## src/rtl/matrix_packer.sv

```systemverilog
// rtl/matrix_packer.sv - packs an element stream into a matrix plus valid vector, double-buffered
module matrix_packer #(
    parameter int ELEM_W   = 4,
    parameter int NUM_ELEM = 5
) (
    input  logic                                 main_clk_i,
    input  logic                                 main_rst_an_i,
    input  logic                                 in_valid_i,
    output logic                                 in_ready_o,
    input  logic [ELEM_W-1:0]                    in_data_i,
    input  logic                                 in_last_i,
    output logic                                 out_valid_o,
    input  logic                                 out_ready_i,
    output logic [NUM_ELEM-1:0][ELEM_W-1:0]      out_matrix_o,
    output logic [NUM_ELEM-1:0]                  out_vec_o,
    output logic [$clog2(NUM_ELEM+1)-1:0]        out_cnt_o
);

    localparam int CNT_W = $clog2(NUM_ELEM + 1);
    localparam logic [CNT_W-1:0] LAST_IDX = CNT_W'(NUM_ELEM - 1);

    // ST_FILL: accepting elements; ST_HOLD: a completed matrix waits in the fill slot
    typedef enum logic {
        ST_FILL = 1'b0,
        ST_HOLD = 1'b1
    } state_t;

    state_t state;
    state_t state_next;

    logic [NUM_ELEM-1:0][ELEM_W-1:0] fill_mat;
    logic [NUM_ELEM-1:0]             fill_vec;
    logic [CNT_W-1:0]                fill_cnt;

    logic [NUM_ELEM-1:0][ELEM_W-1:0] fill_mat_next;
    logic [NUM_ELEM-1:0]             fill_vec_next;
    logic [CNT_W-1:0]                fill_cnt_next;

    logic accept;
    logic complete;
    logic out_free;
    logic transfer;

    // in_ready depends only on the state register, never on out_ready_i
    assign in_ready_o = (state == ST_FILL);

    // State register
    always_ff @(posedge main_clk_i or negedge main_rst_an_i) begin
        if (!main_rst_an_i) begin
            state <= ST_FILL;
        end else begin
            state <= state_next;
        end
    end

    // Next state, element insertion and fill-to-output transfer decision
    always_comb begin
        state_next    = state;
        accept        = 1'b0;
        complete      = 1'b0;
        transfer      = 1'b0;
        fill_mat_next = fill_mat;
        fill_vec_next = fill_vec;
        fill_cnt_next = fill_cnt;
        out_free      = !out_valid_o || out_ready_i;

        unique case (state)
            ST_FILL: begin
                accept = in_valid_i;
                if (accept) begin
                    for (int k = 0; k < NUM_ELEM; k++) begin
                        if (fill_cnt == CNT_W'(k)) begin
                            fill_mat_next[k] = in_data_i;
                            fill_vec_next[k] = 1'b1;
                        end
                    end
                    fill_cnt_next = fill_cnt + CNT_W'(1);
                    complete      = (fill_cnt == LAST_IDX) || in_last_i;
                end
                if (complete) begin
                    if (out_free) begin
                        transfer = 1'b1;
                    end else begin
                        state_next = ST_HOLD;
                    end
                end
            end
            ST_HOLD: begin
                // Fill slot contents are final; they move as soon as the output slot frees
                if (out_free) begin
                    transfer   = 1'b1;
                    state_next = ST_FILL;
                end
            end
            default: begin
                state_next = ST_FILL;
            end
        endcase
    end

    // Fill register: accumulate elements, clear when the matrix moves to the output slot
    always_ff @(posedge main_clk_i or negedge main_rst_an_i) begin
        if (!main_rst_an_i) begin
            fill_mat <= '0;
            fill_vec <= '0;
            fill_cnt <= '0;
        end else if (transfer) begin
            fill_mat <= '0;
            fill_vec <= '0;
            fill_cnt <= '0;
        end else begin
            fill_mat <= fill_mat_next;
            fill_vec <= fill_vec_next;
            fill_cnt <= fill_cnt_next;
        end
    end

    // Output register: load on transfer (also back-to-back with a drain), zero when drained
    always_ff @(posedge main_clk_i or negedge main_rst_an_i) begin
        if (!main_rst_an_i) begin
            out_valid_o  <= 1'b0;
            out_matrix_o <= '0;
            out_vec_o    <= '0;
            out_cnt_o    <= '0;
        end else if (transfer) begin
            out_valid_o  <= 1'b1;
            out_matrix_o <= fill_mat_next;
            out_vec_o    <= fill_vec_next;
            out_cnt_o    <= fill_cnt_next;
        end else if (out_valid_o && out_ready_i) begin
            out_valid_o  <= 1'b0;
            out_matrix_o <= '0;
            out_vec_o    <= '0;
            out_cnt_o    <= '0;
        end
    end

endmodule

```

## config.mk

```make
export PLATFORM = ihp-sg13g2
export DESIGN_NAME = matrix_packer
export DESIGN_NICKNAME = d
export VERILOG_FILES = /design/src/rtl/matrix_packer.sv
export SDC_FILE = /design/constraint.sdc
export NUM_CORES = 1
export LEC_CHECK = 0
export ABC_AREA = 1
export BUFFER_PORTS_ARGS = -buffer_cell sg13g2_buf_4
export CORE_UTILIZATION = 35
export CTS_CLUSTER_SIZE = 5
export DETAILED_ROUTE_END_ITERATION = 10
export GPL_TIMING_DRIVEN = 0
export HOLD_SLACK_MARGIN = 0.02
export PLACE_DENSITY = 0.63
export SLEW_MARGIN = 20
export SYNTH_ARGS = -nofsm -noshare
export SYNTH_HDL_FRONTEND = slang
export SYNTH_SLANG_ARGS = --single-unit
```

## constraint.sdc

```tcl
create_clock -name main_clk_i -period 1.4 [get_ports main_clk_i]
set_clock_uncertainty 0.15 [all_clocks]
set_input_delay 0.28 -clock main_clk_i [delete_from_list [all_inputs] [get_ports main_clk_i]]
set_output_delay 0.28 -clock main_clk_i [all_outputs]
set_load 0.02 [all_outputs]
```

Yosys cells after proc, flatten, opt, wreduce, memory -nomap -nowiden
Index checks and enable logic that the tools add are counted.

Register bits: 58. Word-level logic and storage cells: 63.

Add/subtract/negate cells: 1. Eq/ne operators: 4. Multiplexer cells: 35. Bitwise gates (word level): 1. Reduce and logical (&&, ||, !) cells: 6.

Operators by type and width (number): 20-bit 2-to-1 mux (5); 5-bit 2-to-1 mux (5); 4-bit 2-to-1 mux (5); 3-bit 2-to-1 mux (5); 1-bit 2-to-1 mux (13); 3-bit by 2-bit equality test with 1-bit output, second input constant (2); 1-bit one-hot mux with 2 select lines (2); 3-bit by 1-bit adder with 3-bit output, second input constant (1); 3-bit by 1-bit equality test with 1-bit output, second input constant (1); 3-bit equality test, second input constant (1); 3-bit logical NOT (1); 1-bit logical OR (2); 2-bit nonzero test (1); 1-bit logical AND (1); 1-bit logical NOT (1); 1-bit NOT (1).

Longest topological paths before layout
Gate-level depths: netlist of run 1.

Depth after elaboration: 7. Gate-level depth with buffers: 9.

Worst setup path before layout of run 1
OpenSTA, ideal clock, no wires.

Kind: input -> register. Start: input in_valid_i. End: register out_matrix_o[12] (netlist name). Data arrival time: 0.811 ns. Data required time: 1.130 ns. Setup slack: 0.318 ns. Cell stages on the path: 9. Buffers on the path: 0. Cell sequence: inv_2 nor2_2 nand2_2 nor2_2 nand2_2 nand2_1 nand2_1 nand2_1 nand2_1.

Word-level cells in the longest chain between the ends: 5. Elaborated cells between the ends (all ways): 8.

Ends and longest elaborated chain: from (decl) (line 8) `input logic in_valid_i,`; 1-bit 2-to-1 mux (line 70) `if (accept) begin`; 1-bit 2-to-1 mux (line 67) `unique case (state)`; 1-bit 2-to-1 mux (line 80) `if (complete) begin`; 1-bit one-hot mux with 2 select lines (line 67); 20-bit 2-to-1 mux / 2-bit nonzero test (equally long branches); to (signal assigned) (line 127) `out_matrix_o <= fill_mat_next;`; to (decl) (line 14) `output logic [NUM_ELEM-1:0][ELEM_W-1:0] out_matrix_o,`.

Several ways; a longest one is shown, not always the timed one. The select of a mux whose other input is x is not followed. A chain may end at the register's enable or synchronous reset.

Worst setup path after layout of run 1
Start: input in_valid_i. End: register out_matrix_o[9] (netlist name).

The elaborated chain is that of the path after synthesis.

==> run metrics, run 1 <==
Reg power frac 53.4%; CTS sink cnt 58; combinational power share 23.9%; Static Leakage 475 nW; Worst-Skew Late Latency 0.34 ns; commonest non-fill, non-tap cell in the layout nand2_1; initial antenna violation count 0; fraction of layout cells with a size suffix above 1 24.9%; fin util 46.0%; Tot GR Track Use 6.09%; via count 2,054; crit path max fanout 8; max-fanout violation count 1; Worst Path Arrival 1.40 ns; Final Max Tran Viols 0; Core Rows 30; Final Hold Fails 0; YS warnings 1; post-synth cell types 19; post-DR vias/cell 5.63; count of routing violations after the opening detailed-route iteration 107; Max-Cap Viols 0; Final period util 95.2%; CP Launch Type input pin; r2r worst-path depth 11; area grow syn2layout 28.9%; switching pwr 1.40 mW; antenna cells 0; vias in the first global route 2,296; largest net degree at the start of global routing 17; WP data required 1.47 ns; Initial Util 35.7%; Mapped Avg Cell Area 17.3 µm²; clock root cell buf_4; Hold Crit Depth 4; DP Wirelength 6.94 mm; Clk network pwr share 22.7%; fin crit period 1.33 ns; VDD IR max 19.9 mV; leading area contributor after synthesis dfrbpq_1; worst hold path type input pin to register; Die ar. 22,600 µm²; PortBufs 38; drt first pass iters 4; RSZ-0062 raised after global routing false; top-level port count 39; drt drc 0; most frequent cells in the layout nand2_1, dfrbpq_1, buf_4; nets@finish 370; Synth Register Bits 58; Routed Antenna Nets 0; Die X 150 µm; status finished with violations; Routed WL 9.13 mm; CTS tree done; Core ar. 13,000 µm²; Avg WL per Cell 25.0 µm; Tot Pwr 6.00 mW; htree depth 4; Tapcell Cnt 0; failing checks fanout limit; Tightest Pin Transition 0.263 ns; area fraction of the dominant cell type after synthesis 61.1%; Die Y 150 µm; crit end category register; Internal Pwr Total 4.60 mW; switch share 23.3%; first-pass GRT wire length 14.7 mm; Max Clk Rate 750 MHz; GP Congestion 0.468; Max Root-Sink Buffers 2; grt ovf 0; sequential area share after synthesis 61.1%; Syn Inst Count 268; Power Density 1000 nW/µm²; syn nets 277; Slew HR 89.5%; Reg clk slew, reported paths 0.03 ns; Mapped Area 4650 µm²; total CTS buffers 17; CP Class input pin to register; Area contributors post-synth dfrbpq_1, nand2_1, nand3_1, nor2b_1, o21ai_1; final setup vio count 0
[metrics by stage]
stage | TNS (ns) | cell area (µm²) | setup slack [ns] | hold WS [ns] | std cells
after floorplan | 0 | 4650 | 0.318 | 0.133 | 268
after global placement | 0 | 5200 | 0.0849 | 0.134 | 306
after detailed placement | -6.28 | 5390 | -0.204 | 0.135 | 332
after CTS | 0 | 5930 | 0.0128 | 0.0847 | 362
after global routing | 0 | 5990 | 0.00684 | 0.0933 | 365
final | 0 | 5990 | 0.0675 | 0.0867 | 365
[routing by layer]
metal	vias up	track usage (%)	wire [µm]
Metal5	-	0	41
Metal4	2	0	111
Metal3	22	10.1	4280
Metal2	935	14.8	4700
Metal1	1095	-	-
[sequential cells by signal (all words and copies together) (netlist names)]
signal / flops
out_matrix_o: 20
out_vec_o: 5
fill_cnt: 3
fill_mat: 20
out_cnt_o: 3
out_valid_o: 1
fill_vec: 5
state: 1
[worst max-delay path: stages]
cell and delay (ns):
buf_4 0.07, dlygate4sd3_1 0.37, nand2_2 0.08, a21oi_2 0.09
buf_8 0.09, buf_4 0.11, buf_8 0.08, buf_4 0.10
nand2_1 0.06, nand2_1 0.05
[kinds of logic (layout without fill, tap and decap cells)]
logic type | Yosys count | in the layout | share of synthesized area, %
buffers and inverters | 23 | 120 | 4.65
XOR/XNOR | 2 | 2 | 0.625
AND/OR/NAND/NOR | 162 | 162 | 29.0
AO/OA/AOI/OAI | 23 | 23 | 4.61
flip-flops | 58 | 58 | 61.1
[synthesized netlist by cell type, drive strengths merged]
cell     n
nand3   34
dfrbpq  58
nor2     6
o21ai   17
inv     12
buf     11
nor3     1
a21oi    6
nand2b   5
nor2b   24
xnor2    2
nand2   92
[final cells by class]
type | instances | area [µm²]
fill | 794 | 7020
sequential | 58 | 2840
multi-input combinational | 187 | 1590
timing repair buffer | 74 | 913
clock buffer | 17 | 392
buffer | 11 | 149
inverter | 12 | 67.1
clock inverter | 6 | 32.7
[power groups by stage]
stage	Combinational [mW]	Sequential (mW)	Clock [mW]
2_1_floorplan	0.666	3.34	0
3_3_place_gp	1.33	3.21	0
3_5_place_dp	1.40	3.23	0
4_1_cts	1.44	3.21	1.39
5_1_grt	1.59	3.25	1.48
6_report	1.43	3.20	1.37
[worst paths after layout]
path / startpoint / end / slack (ns)
max in group asynchronous: main_rst_an_i / fill_mat[9] / 0.42
worst max-delay path: in_valid_i / out_matrix_o[9] / 0.07
worst max register to register: fill_cnt[0] / out_matrix_o[9] / 0.10
worst min-delay path: out_ready_i / out_valid_o / 0.09
worst min register to register: out_matrix_o[8] / out_matrix_o[8] / 0.14
min in group asynchronous: main_rst_an_i / out_matrix_o[7] / 0.10
[timing repair]
action | in CTS | in global routing
gates resized for setup | 8 | 9
setup buffers | 1 | 3
endpoints found under the setup margin | 41 | 40
endpoints found under the hold margin | 5 | 0
pin swaps | 1 | 1
hold buffers | 6 | 0
Power figures use the tool's default switching activity.
==> inputs of run 2 (changes only) <==
Settings changed: ABC_AREA 1 to default, PLACE_DENSITY 0.63 to 0.64, SLEW_MARGIN 20 to default.
==> run 2 against run 1 <==
- first-iteration DRC count is 17% lower
- worst setup slack worse by 0.0026 ns
- final cell count is 19% lower
- combinational power is 6% higher
- synthesized cell count is 24% lower
- core utilization is 0.96 points higher
- final area is 4.2% lower
- the flow still finishes with violations (fanout limit)
- maximum frequency is 0.20% lower
- flip-flop and latch count stayed put
- total power is 0.37% higher
- critical path depth is 1 lower
- critical path type is now register to register
- highest routed layer is now Metal4
==> run metrics, run 2 <==
status finished with violations; failing checks fanout limit; PortBufs 38 (unchanged); Routed Antenna Nets 0 (unchanged); YS warnings 1 (unchanged); first-pass GRT wire length 12.5 mm (-15%); Worst Path Arrival 1.39 ns (about the same); Core Rows 29 (-3.3%); Die Y 147 µm (-2.1%); CTS sink cnt 58 (unchanged); count of routing violations after the opening detailed-route iteration 89 (-17%); Die X 147 µm (-2.1%); Routed WL 8.05 mm (-12%); combinational power share 25.2% (+1.3 points); Max Root-Sink Buffers 2 (unchanged); antenna cells 0 (unchanged); crit path max fanout 8 (unchanged); syn nets 214 (-23%); setup ws final 0.0648 ns (-0.00263 ns); vias in the first global route 1,882 (-18%); commonest non-fill, non-tap cell in the layout dfrbpq_1; worst flop-to-flop path startpoint fill_cnt[1]; post-synth cell types 22 (+3); CP Class register to register; pre-CTS WS -0.340 ns (-0.136 ns); # hold bufs at CTS 0 (-6); DP Wirelength 5.78 mm (-17%); Clk network pwr share 22.3% (-0.4 points); most frequent cells in the layout dfrbpq_1, buf_4, inv_1; Die ar. 21,600 µm² (-4.2%); initial antenna violation count 0 (unchanged); Core ar. 12,200 µm² (-6.2%); r2r worst-path depth 9 (-2); fin util 47.0% (+0.96 points); largest net degree at the start of global routing 17 (unchanged); Metal3 WL post-DR 3.56 mm (-17%); Placed Instances 262 (-21%); switch share 22.2% (-1.1 points); grt ovf 0 (unchanged); Metal4 Routed Length 18 µm (-84%); Final Max Tran Viols 0 (unchanged); Hold Crit Endpoint state; CP Launch Type register; top-level port count 39 (unchanged); nets@finish 300 (-19%); sequential area share after synthesis 64.7% (+3.5 points); Slew HR 85.9% (-3.6 points); total CTS buffers 17 (unchanged); CTS tree done; main flop type after synthesis dfrbpq_1; Reg clk slew, reported paths 0.03 ns (about the same); wl on Metal2 4.47 mm (-5.0%); Worst-Skew Late Latency 0.33 ns (about the same); GP Congestion 0.465 (-0.62%); FILL cells 710 (-11%); Synth Register Bits 58 (unchanged); RSZ-0062 raised after global routing true; Area contributors post-synth dfrbpq_1, mux2_1, a22oi_1, and2_1, inv_1; drt drc 0 (unchanged); count leader, synth dfrbpq_1; R2R setup slack 0.06 ns (-0.04 ns); leading area contributor after synthesis dfrbpq_1; Hold Crit Depth 3 (-1); reg2reg end out_cnt_o[2]; Mapped Area 4390 µm² (-5.4%); Syn Inst Count 205 (-24%); final setup vio count 0 (unchanged); Tightest Pin Transition 0.352 ns (+0.0893 ns); crit end category register; Mapped Avg Cell Area 21.4 µm² (+24%); fin crit period 1.34 ns (+0.00263 ns); area grow syn2layout 30.5%; VDD IR max 10.8 mV (-46%); WP data required 1.45 ns (-0.02 ns); htree depth 4 (unchanged); via count 1,674 (-19%); fraction of layout cells with a size suffix above 1 30.5% (+5.6 points); Avg WL per Cell 27.3 µm (+9.0%); post-DR vias/cell 5.67 (+0.84%); leading registers by flop count fill_mat x20, out_matrix_o x20; top sig layer Metal4; Initial Util 36.0% (+0.28 points); worst hold path type input pin to register; Static Leakage 447 nW (-5.9%); Max Clk Rate 749 MHz (-0.20%); Power Density 1050 nW/µm² (+4.8%); Tot GR Track Use 5.46% (-0.63 points); Final period util 95.4% (+0.19 points); Max-Cap Viols 0 (unchanged); Internal Pwr Total 4.69 mW (+1.8%); clock root cell buf_4; Final Hold Fails 0 (unchanged); most common library cells after synthesis dfrbpq_1, inv_1, and2_1, a22oi_1, mux2_1; HP Start out_ready_i; WHS 0.0492 ns (-0.0376 ns); Non-Filler Instances 295 (-19%); Tapcell Cnt 0 (unchanged); area fraction of the dominant cell type after synthesis 64.7% (+3.5 points); setup_tns 0 ns (unchanged); switching pwr 1.34 mW (-4.4%); drt first pass iters 4 (unchanged); max-fanout violation count 1 (unchanged); Reg power frac 52.5% (-0.9 points)
-- run 2: layout make-up --
class	count	area [µm²]	area share, %
sequential	58	2850	49.6
multi-input combinational	114	1270	22.1
timing repair buffer	67	893	15.6
clock buffer	17	392	6.83
buffer	11	181	3.16
inverter	22	120	2.09
clock inverter	6	32.7	0.569
-- run 2: power by group through the flow --
stage          Sequential (mW)  Clock (mW)  Combinational [mW]
2_1_floorplan             3.28           0               0.697
3_5_place_dp              3.18           0                1.38
4_1_cts                   3.16        1.37                1.45
3_3_place_gp              3.16           0                1.32
5_1_grt                   3.20        1.45                1.68
6_report                  3.16        1.34                1.52
-- run 2: metrics by stage --
stage | total power [mW] | cell area, µm²
2_1_floorplan | 3.98 | 4390
3_3_place_gp | 4.49 | 4950
3_5_place_dp | 4.56 | 5080
4_1_cts | 5.97 | 5600
5_1_grt | 6.33 | 5740
6_report | 6.03 | 5740
-- run 2: kinds of logic (layout without fill, tap and decap cells) --
kind of cell,Yosys count,count (layout),share of synthesized area (%)
xor+xnor,2,2,0.661
compound gates,32,32,7.42
flops,58,58,64.7
simple gates,60,60,12.2
buf+inv,33,123,6.65
mux,20,20,8.42
-- run 2: what timing repair did --
action                                 CTS  global route
setup buffers                            3             7
pin swaps                                5            12
gates resized for setup                 16            10
endpoints found under the hold margin    0             0
setup endpoints to repair               45            38
gates cloned                             0             0
-- run 2: worst max-delay path: stages, from the launching register on --
cell      delay (ns)
dfrbpq_2        0.20
or2_1           0.10
o21ai_1         0.10
o21ai_1         0.14
buf_8           0.11
buf_4           0.11
buf_4           0.11
buf_8           0.08
nand2_1         0.06
o21ai_1         0.04
-- run 2: worst max-delay path by stage --
stage,endpoint,depth (start not counted),startpoint,slack (ns)
3_5_place_dp,out_vec_o[1],10,in_valid_i,-0.34
3_3_place_gp,out_matrix_o[15],6,in_valid_i,-0.13
2_1_floorplan,out_matrix_o[15],5,in_valid_i,0.14
6_report,out_cnt_o[2],9,fill_cnt[1],0.06
5_1_grt,out_matrix_o[5],9,fill_cnt[1],-0.02
4_1_cts,out_matrix_o[5],5,state,-0.004
-- run 2: metal layers --
metal / vias up / track usage, %
Metal4: 0 / 0
Metal2: 762 / 14.0
Metal5: - / 0
Metal1: 906 / -
Metal3: 6 / 8.48
==> inputs of run 3 (changes only) <==
Settings changed: BUFFER_PORTS_ARGS -buffer_cell sg13g2_buf_4 to default, CORE_MARGIN from default to 22, DONT_BUFFER_PORTS from default to 1, PLACE_DENSITY 0.64 to 0.6.
==> run 3 against run 2 <==
- the run ends with hold timing, fanout limit unresolved
- total power down 3.5%
- maximum frequency is 0.88% higher
- sequential share of layout area up 2.7 points
- die area is 13% higher
- routed wire length hardly changed
- final cell count shrank 11%
- non-clock buffer count fell by 33
- largest power group unchanged
==> run metrics, run 3 (synthesis gave the netlist of run 2 again) <==
Die ar. 24,400 µm² (+13%); worst hold path type input pin to asynchronous set/reset pin; crit path max fanout 8 (unchanged); Max-Cap Viols 0 (unchanged); Avg WL per Cell 30.7 µm (+13%); CP Class register to register; Final Max Tran Viols 0 (unchanged); Routed Antenna Nets 0 (unchanged); drt drc 0 (unchanged); commonest non-fill, non-tap cell in the layout dfrbpq_1; Final period util 94.5% (-0.83 points); Reg clk slew, reported paths 0.03 ns (about the same); pre-CTS WS -0.259 ns (+0.0812 ns); wl on Metal2 4.21 mm (-5.6%); status finished with violations; switch share 22.0% (-0.16 points); count of routing violations after the opening detailed-route iteration 67 (-25%); Metal4 Routed Length 86 µm (+380%); dpl cell area 4460 µm² (-12%); first-pass GRT wire length 12.0 mm (-4.0%); WHS -0.0974 ns (-0.147 ns); Die X 156 µm (+6.1%); htree depth 4 (unchanged); Slew HR 90.2% (+4.3 points); Die Y 156 µm (+6.1%); PortBufs 0 (-100%); combinational power share 19.5% (-5.7 points); nets@finish 267 (-11%); area grow syn2layout 23.7%; via count 1,543 (-7.8%); crit end category register; Power Density 1070 nW/µm² (+1.8%); Tapcell Cnt 0 (unchanged); most frequent cells in the layout dfrbpq_1, buf_8, inv_1; Metal3 WL post-DR 3.75 mm (+5.3%); Tot GR Track Use 4.79% (-0.67 points); leading registers by flop count fill_mat x20, out_matrix_o x20; worst flop-to-flop path startpoint fill_cnt[0]; Tightest Pin Transition 0.245 ns (-0.107 ns); CTS sink cnt 58 (unchanged); fin crit period 1.32 ns (-0.0116 ns); antenna cells 0 (unchanged); Reg power frac 57.2% (+4.7 points); CTS tree done; Initial Util 35.8% (-0.15 points); WP data required 1.46 ns (about the same); switching pwr 1.28 mW (-4.2%); Core ar. 12,300 µm² (+0.43%); initial antenna violation count 0 (unchanged); CP Launch Point fill_cnt[0]; Static Leakage 465 nW (+3.9%); Final Hold Fails 58 (+58); vias in the first global route 1,692 (-10%); setup ws final 0.0765 ns (+0.0116 ns); Worst Path Arrival 1.39 ns (about the same); fraction of layout cells with a size suffix above 1 19.8% (-11 points); failing checks hold timing, fanout limit; Clk network pwr share 23.3% (+1.0 points); VDD IR max 7.33 mV (-32%); Worst-Skew Late Latency 0.33 ns (about the same); Max Clk Rate 756 MHz (+0.88%); Core Rows 29 (unchanged); max-fanout violation count 1 (unchanged); grt ovf 0 (unchanged); drt first pass iters 4 (unchanged); largest net degree at the start of global routing 59 (+42); Routed WL 8.05 mm (about the same); Design Area, Final 5440 µm² (-5.2%); Internal Pwr Total 4.53 mW (-3.3%); clock root cell buf_4; GP Congestion 0.490 (+5.3%); DP Wirelength 5.35 mm (-7.4%); total CTS buffers 17 (unchanged); top-level port count 39 (unchanged); final setup vio count 0 (unchanged); CP Launch Type register; post-DR vias/cell 5.89 (+3.8%); Max Root-Sink Buffers 2 (unchanged)
## run 3: worst paths after layout
path	to	depth (start not counted)	slack, ns
min in group main_clk_i	fill_mat[7]	2	0.03
max in group asynchronous	out_matrix_o[12]	0	1.16
worst max-delay path	out_matrix_o[0]	10	0.08
worst min-delay path	out_vec_o[0]	0	-0.1
worst min register to register	fill_vec[2]	2	0.18
worst max register to register	out_matrix_o[0]	10	0.08
## run 3: per-stage QoR
| stage | utilization, % | cells | TNS (ns) | hold slack, ns | power, mW |
|---|---|---|---|---|---|
| 3_3_place_gp | 35.8 | 205 | -0.196 | 0.162 | 4.19 |
| 4_1_cts | 41.8 | 249 | 0 | -0.0920 | 5.70 |
| 5_1_grt | 44.4 | 262 | -0.0460 | -0.111 | 6.08 |
| 6_report | 44.4 | 262 | 0 | -0.0974 | 5.81 |
| 3_5_place_dp | 36.4 | 214 | -6.56 | 0.166 | 4.25 |
| 2_1_floorplan | - | 205 | 0 | 0.143 | 3.98 |
## run 3: power groups by stage
stage | sequential [mW] | combinational [mW] | clock, mW
2_1_floorplan | 3.28 | 0.697 | 0
3_3_place_gp | 3.36 | 0.837 | 0
3_5_place_dp | 3.37 | 0.880 | 0
4_1_cts | 3.35 | 0.969 | 1.38
5_1_grt | 3.38 | 1.25 | 1.45
6_report | 3.33 | 1.13 | 1.35
## run 3: cell type report
| class | instances | area (µm²) |
|---|---|---|
| Buffer | 11 | 200 |
| Multi-Input combinational cell | 114 | 1270 |
| Timing Repair Buffer | 34 | 577 |
| Inverter | 22 | 120 |
| Clock inverter | 6 | 32.7 |
| Fill cell | 730 | 6820 |
| Sequential cell | 58 | 2850 |
| Clock buffer | 17 | 392 |
## run 3: critical path, cell delays in order, from the launching register on
cell,delay (ns)
dfrbpq_2,0.20
or2_1,0.12
o21ai_1,0.13
buf_1,0.10
and2_1,0.10
buf_8,0.08
buf_16,0.07
buf_8,0.07
buf_16,0.07
a22oi_1,0.07
inv_1,0.04
## run 3: layer usage
layer   vias up  global-route usage [%]  share of wire [%]
Metal1      840                       -                  -
Metal2      695                    11.6                 52
Metal3        8                    7.95                 47
Metal4        0                       0                1.1
Metal5        -                       0                  0
## run 3: repair_timing
action	4_1_cts	5_1_grt
pin swaps	5	7
gates resized for setup	15	19
setup endpoints to repair	45	36
setup buffers	3	9
hold endpoints to repair	66	66
gates cloned	0	0
hold buffers	9	4
